## src/rtl/instruction_fetch_unit.sv

```systemverilog
// Instruction fetch unit: drives the program counter, issues single-outstanding
// instruction-memory reads and queues returned words (with their PC) for decode.
module instruction_fetch_unit #(
  parameter int ADDR_W = 16,
  parameter int DATA_W = 16,
  parameter int DEPTH  = 2
) (
  input  logic              clk,
  input  logic              reset,
  input  logic [ADDR_W-1:0] pc_value,
  output logic              pc_enable,
  output logic              pc_load,
  output logic [ADDR_W-1:0] pc_in,
  input  logic              redirect_valid,
  input  logic [ADDR_W-1:0] redirect_addr,
  output logic              imem_req,
  output logic [ADDR_W-1:0] imem_addr,
  input  logic              imem_gnt,
  input  logic              imem_rvalid,
  input  logic [DATA_W-1:0] imem_rdata,
  output logic              ir_valid,
  output logic [DATA_W-1:0] ir_data,
  output logic [ADDR_W-1:0] ir_pc,
  input  logic              ir_ready
);

  // state | meaning
  // IDLE  | no request pending, waiting for FIFO space
  // REQ   | imem_req asserted at pc_value until granted
  // WAIT  | one request in flight, waiting for imem_rvalid
  typedef enum logic [1:0] {IDLE, REQ, WAIT} state_t;

  localparam int PW = (DEPTH > 1) ? $clog2(DEPTH) : 1;
  localparam int CW = $clog2(DEPTH + 1);

  state_t            state, state_nxt;
  logic              outstanding, outstanding_nxt;
  logic              drop, drop_nxt;
  logic [ADDR_W-1:0] fetch_pc, fetch_pc_nxt;

  logic [DATA_W-1:0] fifo_data [DEPTH];
  logic [ADDR_W-1:0] fifo_pc   [DEPTH];
  logic [PW-1:0]     wr_ptr, rd_ptr;
  logic [CW-1:0]     count, count_after;
  logic [CW:0]       occupancy;
  logic              resp, push, pop, space;

  assign resp        = imem_rvalid & outstanding;
  assign push        = resp & ~drop & ~redirect_valid;
  assign pop         = ir_valid & ir_ready;
  assign count_after = count + CW'(push) - CW'(pop);
  assign space       = count_after < CW'(DEPTH);
  assign occupancy   = {1'b0, count} + {{CW{1'b0}}, outstanding};

  assign ir_valid = (count != '0);
  assign ir_data  = fifo_data[rd_ptr];
  assign ir_pc    = fifo_pc[rd_ptr];

  always_ff @(posedge clk or posedge reset) begin
    if (reset) begin
      state       <= IDLE;
      outstanding <= 1'b0;
      drop        <= 1'b0;
      fetch_pc    <= '0;
    end else begin
      state       <= state_nxt;
      outstanding <= outstanding_nxt;
      drop        <= drop_nxt;
      fetch_pc    <= fetch_pc_nxt;
    end
  end

  always_comb begin
    state_nxt       = state;
    outstanding_nxt = outstanding;
    drop_nxt        = drop;
    fetch_pc_nxt    = fetch_pc;
    imem_req        = 1'b0;
    imem_addr       = '0;
    pc_enable       = 1'b0;
    pc_load         = 1'b0;
    pc_in           = '0;

    case (state)
      IDLE: begin
        if (!redirect_valid && occupancy < (CW+1)'(DEPTH))
          state_nxt = REQ;
      end
      REQ: begin
        imem_req  = 1'b1;
        imem_addr = pc_value;
        if (imem_gnt) begin
          pc_enable       = 1'b1;
          fetch_pc_nxt    = pc_value;
          outstanding_nxt = 1'b1;
          state_nxt       = WAIT;
        end
      end
      WAIT: begin
        if (resp) begin
          outstanding_nxt = 1'b0;
          drop_nxt        = 1'b0;
          state_nxt       = space ? REQ : IDLE;
        end
      end
      default: state_nxt = IDLE;
    endcase

    // Redirect overrides the increment; a request still in flight is marked for discard.
    if (redirect_valid) begin
      pc_enable = 1'b1;
      pc_load   = 1'b1;
      pc_in     = redirect_addr;
      if (outstanding_nxt) begin
        state_nxt = WAIT;
        drop_nxt  = 1'b1;
      end else begin
        state_nxt = IDLE;
        drop_nxt  = 1'b0;
      end
    end
  end

  always_ff @(posedge clk or posedge reset) begin
    if (reset) begin
      wr_ptr <= '0;
      rd_ptr <= '0;
      count  <= '0;
      for (int i = 0; i < DEPTH; i++) begin
        fifo_data[i] <= '0;
        fifo_pc[i]   <= '0;
      end
    end else if (redirect_valid) begin
      wr_ptr <= '0;
      rd_ptr <= '0;
      count  <= '0;
    end else begin
      if (push) begin
        fifo_data[wr_ptr] <= imem_rdata;
        fifo_pc[wr_ptr]   <= fetch_pc;
        wr_ptr            <= wr_ptr + PW'(1);
      end
      if (pop)
        rd_ptr <= rd_ptr + PW'(1);
      count <= count_after;
    end
  end

endmodule

```

## config.mk

```make
export PLATFORM = asap7
export DESIGN_NAME = instruction_fetch_unit
export DESIGN_NICKNAME = d
export VERILOG_FILES = /design/src/rtl/instruction_fetch_unit.sv
export SDC_FILE = /design/constraint.sdc
export NUM_CORES = 1
export LEC_CHECK = 0
export BUFFER_PORTS_ARGS = -buffer_cell BUFx2_ASAP7_75t_R
export CAP_MARGIN = 20
export CORE_AREA = 1 1 12.1 12.3
export CORNER = TC
export CTS_CLUSTER_DIAMETER = 40
export DETAILED_ROUTE_END_ITERATION = 8
export DIE_AREA = 0 0 13.1 13.3
export HOLD_SLACK_MARGIN = 2.0
export PLACE_DENSITY = 0.89
export SYNTH_ARGS = -nofsm -noshare
export SYNTH_HDL_FRONTEND = slang
export SYNTH_SLANG_ARGS = --single-unit
```

## constraint.sdc

```tcl
# times in ps, capacitances in fF
create_clock -name clk -period 860 [get_ports clk]
set_clock_uncertainty 20 [all_clocks]
set_input_delay 129 -clock clk [delete_from_list [all_inputs] [get_ports clk]]
set_output_delay 129 -clock clk [all_outputs]
set_load 1 [all_outputs]
```

==> results.md, run 1 <==
- Result of the run: finished, final reports clean
- Measured slew at the worst slew-check pin: 220 ps
- Residual DRC count: 0
- Critical-path cell with the highest stage delay: DFFASRHQNx1
- Clock transition at the registers of the reported paths: 25 ps
- Final Wtd Congestion: 0.565
- Hold buffer count at CTS: 0
- CTS root buf: BUFx4
- Achievable frequency: 1850 MHz
- Crit-path max FO: 42
- Buf+Inv Stages, Crit Path: 2
- Setup Slack @ Placement: 396 ps
- Initial core utilization: 54.0%
- Overflow left after global routing: 0
- Via/cell ratio: 6.27
- Util after Layout: 65.8%
- Post-route insts no fill: 732
- Worst slew margin: 31.3%
- Share of synthesized cell area in full adder, half adder and majority cells: 0%
- Placed Cells incl. Taps: 717
- CTS H-tree lvls: 3
- Fraction of layout instances using a drive strength above 1: 43.5%
- Count of instances resized after the clock tree is built: 0
- Total Neg Setup Slack: 0 ps
- Peak VDD IR: 2900 µV
- Class of the tightest hold or removal check: reg2reg
- Post-CTS setup-driven buffer insertion count: 0
- Area after detailed placement: 79.1 µm²
- P_leak: 57.0 nW
- Area of the core: 123 µm²
- Area grow syn2layout: 21.7%
- Post-synthesis share of cell area spent on and, or, nand and nor gates: 21.8%
- Final-report hold violation count: 0
- Worst path setup slack after routing: 320 ps
- Number of input and output port buffers inserted: 121
- Final Max Tran Viols: 0
- Detailed Place HPWL: 924 µm
- Via count of the first global-routing pass: 4,385
- WL final: 1230 µm
- Initial DRC Count: 83
- CP Cell Sequence: BUFx3 > NAND2x1 > OA21x2 > BUFx2
- Launching element type of the critical path: register
- Final cell area excluding filler cells: 80.6 µm²
- Boundary Pins: 122
- CP Class: reg2out
- CTS max path bufs: 2
- Number of nets with antenna violations after detailed routing: 0
- Share of synthesized area occupied by flip-flops and latches: 50.4%
- Post-route fraction of the period consumed by the critical path: 62.8%
- Fraction of synthesized cell area in xor and xnor cells: 0.242%
- Final number of setup-violating endpoints: 0
- Floorplan die height: 13.3 µm
- Worst endpoint data arrival time: 391 ps
- Type of destination of the critical path: primary output
- Final-layout worst hold slack: 36.3 ps
- Antenna cells: 0
- Post-synthesis register bit count: 88
- Number of distinct library cells after synthesis: 26
- GR Util All Layers: 8.78%
- Main combinational cell family by area after synthesis: simple AND/OR/NAND/NOR gates
- Pin count of the biggest net entering global routing: 49
- Total number of placement rows: 41
- RSZ-0062 raised after global routing: false
- Post-route total power: 520 µW
- Avg WL per Cell: 1.69 µm
- Global-route wire length before repair: 2010 µm
- Min Tclk post-route: 540 ps
- Worst EP required: 711 ps
- Total of max-cap violations: 0
- Number of detailed-routing iterations run before antenna repair: 3
- Maximum cell stage delay along the critical path: 141 ps
- Vias post-DR: 4,591
- Worst-skew pair later-pin latency: 64 ps
- Inserted Clock Buffers: 9
- Clock tree from TritonCTS: built
- Complex-gate fraction of the synthesized area: 20.3%
- Yosys warning count: 1
- Die Width: 13.1 µm
- Dominant delay contributor by cell family on the critical path: flip-flops
- Power Dens Cells: 6450 nW/µm²
- Nets: 700
- Mapped cell area: 66.2 µm²
- Die footprint: 174 µm²
- Total clock sinks: 88
- Mean cell area of the mapped netlist: 0.146 µm²
- Cell count after synthesis: 455
==> cells in the mapped netlist <==
cell type    instances  area share, %
OAI21x1              2           0.35
BUFx6f               4           0.88
AO221x1              1           0.22
INVx1               41            2.7
BUFx2               22            2.4
AOI22x1              1           0.22
OR4x2                1           0.18
OA21x2              99             15
NAND2x1             83             11
NAND3x1              1           0.24
OA211x2              2           0.35
OR3x1               18            2.4
TIEHIx1              1          0.066
OR2x2                1           0.13
NOR2x1               3           0.40
AND2x2              36            4.8
AND3x1              19            2.5
AO32x1               1           0.18
OR2x6                1           0.26
BUFx12f              1           0.40
AOI21x1             19            3.3
INVx2                1          0.088
XNOR2x2              1           0.24
DFFASRHQNx1         88             50
BUFx3                5           0.66
AO21x1               3           0.40
==> registers in the layout, summed over array words and instances (netlist names) <==
| register | cells |
|---|---|
| fifo_data | 32 |
| count | 2 |
| fifo_pc | 32 |
| state | 2 |
| rd_ptr | 1 |
| outstanding | 1 |
| fetch_pc | 16 |
| drop | 1 |
| wr_ptr | 1 |
==> worst paths after layout <==
kind                              from             to  slack (ps)  cells past startpoint
max in group asynchronous        reset  fifo_data[30]         634                      3
hold reg to reg                   drop           drop          36                      1
setup reg to reg           outstanding     fifo_pc[2]         478                      4
hold / removal                    drop           drop          36                      1
setup / recovery                rd_ptr     ir_data[3]         320                      4
min in group asynchronous        reset    fifo_pc[30]          67                      2
==> worst register-to-register path: stages, from the launching register on <==
cell and delay [ps]:
DFFASRHQNx1 81, OR4x2 86, NOR2x1 48, BUFx3 63
OA21x2 67
==> final cells by class <==
type                       count  area, µm²
tie                           88       3.85
timing repair buffer         125       9.52
multi-input combinational    292       28.1
clock inverter                 4      0.365
inverter                      42       1.88
sequential                    88       33.4
fill                         612       41.9
clock buffer                  11       1.17
tap                           82       2.39
==> per-layer routing <==
metal  GRT usage (%)  part of all wire (%)  vias to the layer above  wire (µm)
M6                 0                     0                        0          0
M3              16.7                    47                      325        581
M7                 0                     0                        -          0
M2              19.8                    34                     2452        419
M4              4.39                    16                       53        193
M5              2.80                   3.2                        0         40
M1                 -                     -                     1761          -
==> power breakdown <==
part	switching, mW	internal, mW
clock network	0.0407	0.0263
registers	0.0457	0.200
logic	0.0860	0.121
==> placed cells by master (no fill, tap or decap), types with 2 or more instances in the layout <==
| cell | synthesis | final |
|---|---|---|
| BUFx2 | 22 | 122 |
| OA21x2 | 99 | 99 |
| DFFASRHQNx1 | 88 | 88 |
| TIEHIx1 | 1 | 88 |
| NAND2x1 | 83 | 83 |
| INVx1 | 41 | 40 |
| AND2x2 | 36 | 36 |
| AND3x1 | 19 | 19 |
| AOI21x1 | 19 | 19 |
| OR3x1 | 18 | 18 |
| BUFx4 | 0 | 9 |
| AO21x1 | 3 | 3 |
| NOR2x1 | 3 | 3 |
| BUFx3 | 5 | 3 |
| OAI21x1 | 2 | 2 |
| OA211x2 | 2 | 2 |
| INVx3 | 0 | 2 |
| INVx4 | 0 | 2 |
==> cell families (layout without fill, tap and decap cells) <==
logic type	after synthesis	in the layout
other cells	1	88
buf+inv	74	182
xor+xnor	1	1
compound gates	128	128
flops	88	88
simple gates	163	163
No activity file was read; power rests on OpenSTA's default activity.
==> inputs of run 2 (changes only) <==
CORE_AREA = 1 1 12.7 12.9   (was 1 1 12.1 12.3)
DIE_AREA = 0 0 13.7 13.9   (was 0 0 13.1 13.3)
PLACE_DENSITY = 0.85   (was 0.89)
clock period = 490 ps   (was 860 ps; I/O delays follow)
==> results.md, run 2 (synthesized netlist as in run 1, its figures left out) <==
- Part of the total power dissipated in sequential elements: 46.9%
- Boundary Pins: 122
- Startpoint of the most critical register-to-register path: outstanding
- Clock tree from TritonCTS: built
- CTS H-tree lvls: 3
- Count of instances resized after the clock tree is built: 0
- Worst reg2reg setup slack: 150 ps
- Worst endpoint data arrival time: 288 ps
- Antenna cells: 0
- Util after Layout: 60.1%
- Residual DRC count: 0
- Pin count of the biggest net entering global routing: 49
- Area taken by flip-flops and latches: 33.4 µm²
- Vias post-DR: 4,674
- Worst-skew pair later-pin latency: 64 ps
- Die Width: 13.7 µm
- Inserted Clock Buffers: 9
- Total Neg Setup Slack: 0 ps
- Critical-path cell with the highest stage delay: DFFASRHQNx1
- Die footprint: 190 µm²
- Most common cell after layout, fill and taps aside: BUFx2
- Clock transition at the registers of the reported paths: 25 ps
- Maximum cell stage delay along the critical path: 64 ps
- Floorplan die height: 13.9 µm
- GR Util All Layers: 8.50%
- Part of the power in the clock network: 13.3%
- Final-report hold violation count: 0
- Part of the total power dissipated in combinational logic: 39.8%
- Post-CTS setup-driven buffer insertion count: 0
- Setup Slack @ Placement: 118 ps
- Commonest cells after routing, fill and taps aside: 124 x BUFx2, 99 x OA21x2, 88 x DFFASRHQNx1, 88 x TIEHIx1, 83 x NAND2x1
- Largest registers in the final layout: fifo_data (32), fifo_pc (32), fetch_pc (16)
- Detailed Place HPWL: 943 µm
- Number of input and output port buffers inserted: 121
- Final Max Tran Viols: 0
- Min Tclk post-route: 382 ps
- Measured slew at the worst slew-check pin: 156 ps
- Total of max-cap violations: 0
- RSZ-0062 raised after global routing: false
- Capture point of the worst reg-to-reg path: fifo_pc[13]
- Overflow left after global routing: 0
- Final-layout worst hold slack: 9.94 ps
- Via/cell ratio: 6.32
- Total number of placement rows: 43
- Worst EP required: 397 ps
- Total clock sinks: 88
- Type of destination of the critical path: primary output
- CP Cell Sequence: BUFx3 > NAND2x1 > OA21x2 > BUFx2
- Area grow syn2layout: 23.0%
- Via count of the first global-routing pass: 4,384
- Beginning of the worst hold path: pc_value[1]
- Power Dens Cells: 11,300 nW/µm²
- Cell count of the worst reg-to-reg path: 4
- P_leak: 58.3 nW
- Hold EP: fetch_pc[1]
- CP Class: reg2out
- Switching Fraction: 32.7%
- Worst slew margin: 51.1%
- WL final: 1290 µm
- Result of the run: finished, final reports clean
- Class of the tightest hold or removal check: in2reg
- Fraction of layout instances using a drive strength above 1: 43.9%
- Peak VDD IR: 3600 µV
- Hold buffer count at CTS: 0
- Final Wtd Congestion: 0.564
- Net switching component of the power: 300 µW
- Worst hold path stage count: 2
- Final number of setup-violating endpoints: 0
- Area taken by multi-input logic gates: 28.1 µm²
- Initial DRC Count: 122
- CTS max path bufs: 2
- Number of nets with antenna violations after detailed routing: 0
- Avg WL per Cell: 1.74 µm
- Post-route fraction of the period consumed by the critical path: 77.9%
- Nets: 703
- CTS root buf: BUFx4
- Number of detailed-routing iterations run before antenna repair: 4
- Initial core utilization: 48.9%
- Global-route wire length before repair: 2120 µm
- Worst path setup slack after routing: 108 ps
- Crit-path max FO: 46
- Achievable frequency: 2620 MHz
- Launching element type of the critical path: register
- Post-route total power: 920 µW
- Count of filler cells inserted in the layout: 662
- Area of the core: 135 µm²
- Int Power: 619 µW
## run 2: changes by cell type in the layout (fill, tap and decap cells not counted)
| cell | before | now |
|---|---|---|
| BUFx8 | 1 | 2 |
| BUFx24 | 1 | 2 |
| BUFx2 | 122 | 124 |
| INVx4 | 2 | 1 |
| INVx6 | 1 | 0 |
| BUFx3 | 3 | 5 |
## run 2: area by class of cell
type	count	area share, %
multi-input cells	292	34.5
clock inverters	2	0.197
tie cells	88	4.73
flip-flops and latches	88	41.0
clock buffers	14	1.83
well taps	86	3.08
repair buffers	128	12.4
inverters	42	2.31
## run 2: power by group through the flow
stage | logic (mW) | registers (mW) | clock network (mW)
finish | 0.366 | 0.431 | 0.122
global route | 0.387 | 0.438 | 0.131
CTS | 0.368 | 0.431 | 0.123
detailed placement | 0.366 | 0.438 | 0
global placement | 0.356 | 0.436 | 0
floorplan | 0.301 | 0.418 | 0
## run 2: critical path: cells and delay by family (launching register included)
kind / cells / cell delay, ps
buf+inv: 2 / 76
simple gates: 1 / 35
flops: 1 / 64
compound gates: 1 / 27
## run 2: how the worst max path moves through the flow
stage,from,end,slack (ps),cells past startpoint
after floorplan,reset,count[0],165,1
after global placement,redirect_valid,fifo_pc[11],124,5
after detailed placement,redirect_valid,fifo_pc[13],118,5
after CTS,rd_ptr,ir_data[0],116,4
after global routing,rd_ptr,ir_pc[15],101,4
final,rd_ptr,ir_data[3],108,4
## run 2: per-stage QoR
stage               cells  instance area [µm²]
floorplan             542                 70.0
global placement      722                 78.9
detailed placement    724                 79.8
CTS                   740                 81.4
global route          740                 81.4
finish                740                 81.4
## run 2: metal layers
metal / wire, µm / part of all wire [%] / GRT usage [%]
M4: 165 / 13 / 3.82
M7: 0 / 0 / 0
M3: 600 / 47 / 15.9
M5: 38 / 2.9 / 2.82
M2: 485 / 38 / 19.6
M6: 0 / 0 / 0
==> inputs of run 3 (changes only) <==
ABC_AREA = 1   (was unset)
CORE_AREA = 1 1 12.2 12.4   (was 1 1 12.7 12.9)
DIE_AREA = 0 0 13.2 13.4   (was 0 0 13.7 13.9)
PLACE_DENSITY = 0.89   (was 0.85)
clock period = 395 ps   (was 490 ps; I/O delays follow)
==> results.md, run 3 <==
- Avg WL per Cell: 1.76 µm
- Largest registers in the final layout: fifo_data (32), fifo_pc (32), fetch_pc (16)
- Placed Cells incl. Taps: 747
- Most repeated cell in the gate-level netlist after synthesis: AO21x1
- Post-synthesis share of cell area spent on and, or, nand and nor gates: 22.3%
- Die footprint: 177 µm²
- Fraction of layout instances using a drive strength above 1: 32.1%
- Min Tclk post-route: 339 ps
- Via/cell ratio: 6.43
- Class of the tightest hold or removal check: in2async
- Area grow syn2layout: 26.4%
- Yosys warning count: 1
- Vias post-DR: 5,118
- Total number of placement rows: 41
- Final-layout worst hold slack: 4.75 ps
- Initial DRC Count: 136
- Initial core utilization: 54.4%
- Dominant delay contributor by cell family on the critical path: flip-flops
- Buf+Inv Stages, Crit Path: 2
- Measured slew at the worst slew-check pin: 155 ps
- Area share of the largest cell type after synthesis: 49.8%
- Peak VDD IR: 6940 µV
- Achievable frequency: 2950 MHz
- Share of synthesized area occupied by flip-flops and latches: 49.8%
- Clock tree from TritonCTS: built
- Boundary Pins: 122
- Launching element type of the critical path: register
- Worst EP required: 316 ps
- Synth top cells by count: 100 x AO21x1, 88 x DFFASRHQNx1, 71 x NOR2x1
- CTS root buf: BUFx4
- Area taken by multi-input logic gates: 28.6 µm²
- Post-route total power: 1.31 mW
- Launch point of the worst path: rd_ptr
- Post-route insts no fill: 796
- Cell count after synthesis: 480
- CTS H-tree lvls: 3
- P_leak: 57.4 nW
- Critical-path cell with the highest stage delay: DFFASRHQNx1
- Startpoint of the most critical register-to-register path: outstanding
- Count of filler cells inserted in the layout: 573
- Final Wtd Congestion: 0.601
- Number of detailed-routing iterations run before antenna repair: 4
- WL final: 1400 µm
- Pin count of the biggest net entering global routing: 52
- Crit-path max FO: 50
- Maximum cell stage delay along the critical path: 66 ps
- Area of the core: 123 µm²
- Post-synthesis register bit count: 88
- Final Max Tran Viols: 0
- CP Class: reg2out
- Total of max-cap violations: 0
- Asr flop ratio synth: 100%
- Power Dens Cells: 15,500 nW/µm²
- Worst endpoint data arrival time: 260 ps
- Mean cell area of the mapped netlist: 0.140 µm²
- Number of distinct library cells after synthesis: 22
- Cell taking the most area after synthesis: DFFASRHQNx1
- Total Neg Setup Slack: 0 ps
- Worst slew margin: 51.6%
- Complex-gate fraction of the synthesized area: 20.4%
- Number of input and output port buffers inserted: 121
- GR Util All Layers: 9.81%
- Commonest cells after routing, fill and taps aside: 154 x BUFx2, 100 x AO21x1, 88 x DFFASRHQNx1, 88 x TIEHIx1, 71 x NOR2x1
- Detailed Place HPWL: 1020 µm
- Result of the run: finished, final reports clean
- Residual DRC count: 0
- Number of nets with antenna violations after detailed routing: 0
- RSZ-0062 raised after global routing: false
- Post-route fraction of the period consumed by the critical path: 85.8%
- Fraction of synthesized cell area in xor and xnor cells: 0%
- Total clock sinks: 88
- Most common cell after layout, fill and taps aside: BUFx2
- Worst-skew pair later-pin latency: 64 ps
- CP Cell Sequence: BUFx6f > NOR2x1 > AO21x1 > BUFx2
- Antenna cells: 0
- Share of synthesized cell area in full adder, half adder and majority cells: 0%
- Global-route wire length before repair: 2280 µm
- Mapped cell area: 67.0 µm²
- Overflow left after global routing: 0
- Via count of the first global-routing pass: 4,859
- Type of destination of the critical path: primary output
- Primary FF master, synth: DFFASRHQNx1
- Nets: 763
- Die Width: 13.2 µm
- Inserted Clock Buffers: 9
- Floorplan die height: 13.4 µm
- Area taken by flip-flops and latches: 33.4 µm²
- Final number of setup-violating endpoints: 0
- Clock transition at the registers of the reported paths: 27 ps
- Final-report hold violation count: 0
- Main combinational cell family by area after synthesis: simple AND/OR/NAND/NOR gates
- Cells taking the most area after synthesis: DFFASRHQNx1 50%, AO21x1 13%, NOR2x1 9.3%, AND3x1 5.0%, NAND2x1 3.8%
- CTS max path bufs: 2
-- run 3: cell count changes after synthesis, sizes merged, moves of 19 or more --
| cell | delta |
|---|---|
| NAND2 | -52 |
| OA21 | -82 |
| NOR2 | +72 |
| AO21 | +97 |
| AND3 | +19 |
| OAI21 | +19 |
-- run 3: what timing repair did --
item	in CTS	in global routing
endpoints found under the hold margin	33	0
setup buffers	0	0
hold buffers	33	0
resized for setup	0	0
setup endpoints to repair	0	0
-- run 3: path summary, 6_finish.rpt --
kind / to / slack [ps] / cells after the start
worst max-delay path: ir_pc[15] / 56 / 4
worst min-delay path: fifo_pc[17] / 5 / 2
worst max register to register: fifo_data[4] / 83 / 6
worst min register to register: fifo_pc[9] / 42 / 1
max in group asynchronous: fifo_data[28] / 241 / 3
min in group clk: count[1] / 10 / 3
-- run 3: metal layers --
metal	GRT usage, %	vias up	wire, µm
M1	-	1916	-
M2	21.5	2719	482
M3	19.5	406	679
M4	2.85	77	161
M5	4.64	0	79
M6	0	0	0
M7	0	-	0
-- run 3: cell type report --
cell class	instances	area share [%]
sequential	88	39.4
multi-input combinational	309	33.8
timing repair buffer	165	14.7
tie	88	4.54
tap	82	2.82
inverter	48	2.69
clock buffer	12	1.74
clock inverter	4	0.362
-- run 3: logic make-up after synthesis --
logic type,after synthesis
and+or+nand+nor,165
other,1
buffers and inverters,82
DFF,88
AOI/OAI and AO/OA,144
-- run 3: through the flow --
step | area, µm² | util [%] | worst slack, ps
floorplan | 70.8 | - | 84.3
global placement | 80.5 | 65.4 | 85.0
detailed placement | 80.5 | 65.4 | 76.6
CTS | 84.7 | 68.8 | 61.2
global route | 84.7 | 68.8 | 45.7
finish | 84.7 | 68.8 | 56.2
-- run 3: worst reg2reg max path, delay by kind of cell (launching register included) --
family,cells,stage delay [ps]
simple gates,3,112
flops,1,76
buf+inv,2,61
compound gates,1,26
-- run 3: power breakdown --
group / total [mW] / internal (mW) / switching [mW]
sequential: 0.537 / 0.436 / 0.102
combinational: 0.611 / 0.311 / 0.299
clock: 0.161 / 0.0728 / 0.0887
total: 1.31 / 0.820 / 0.489
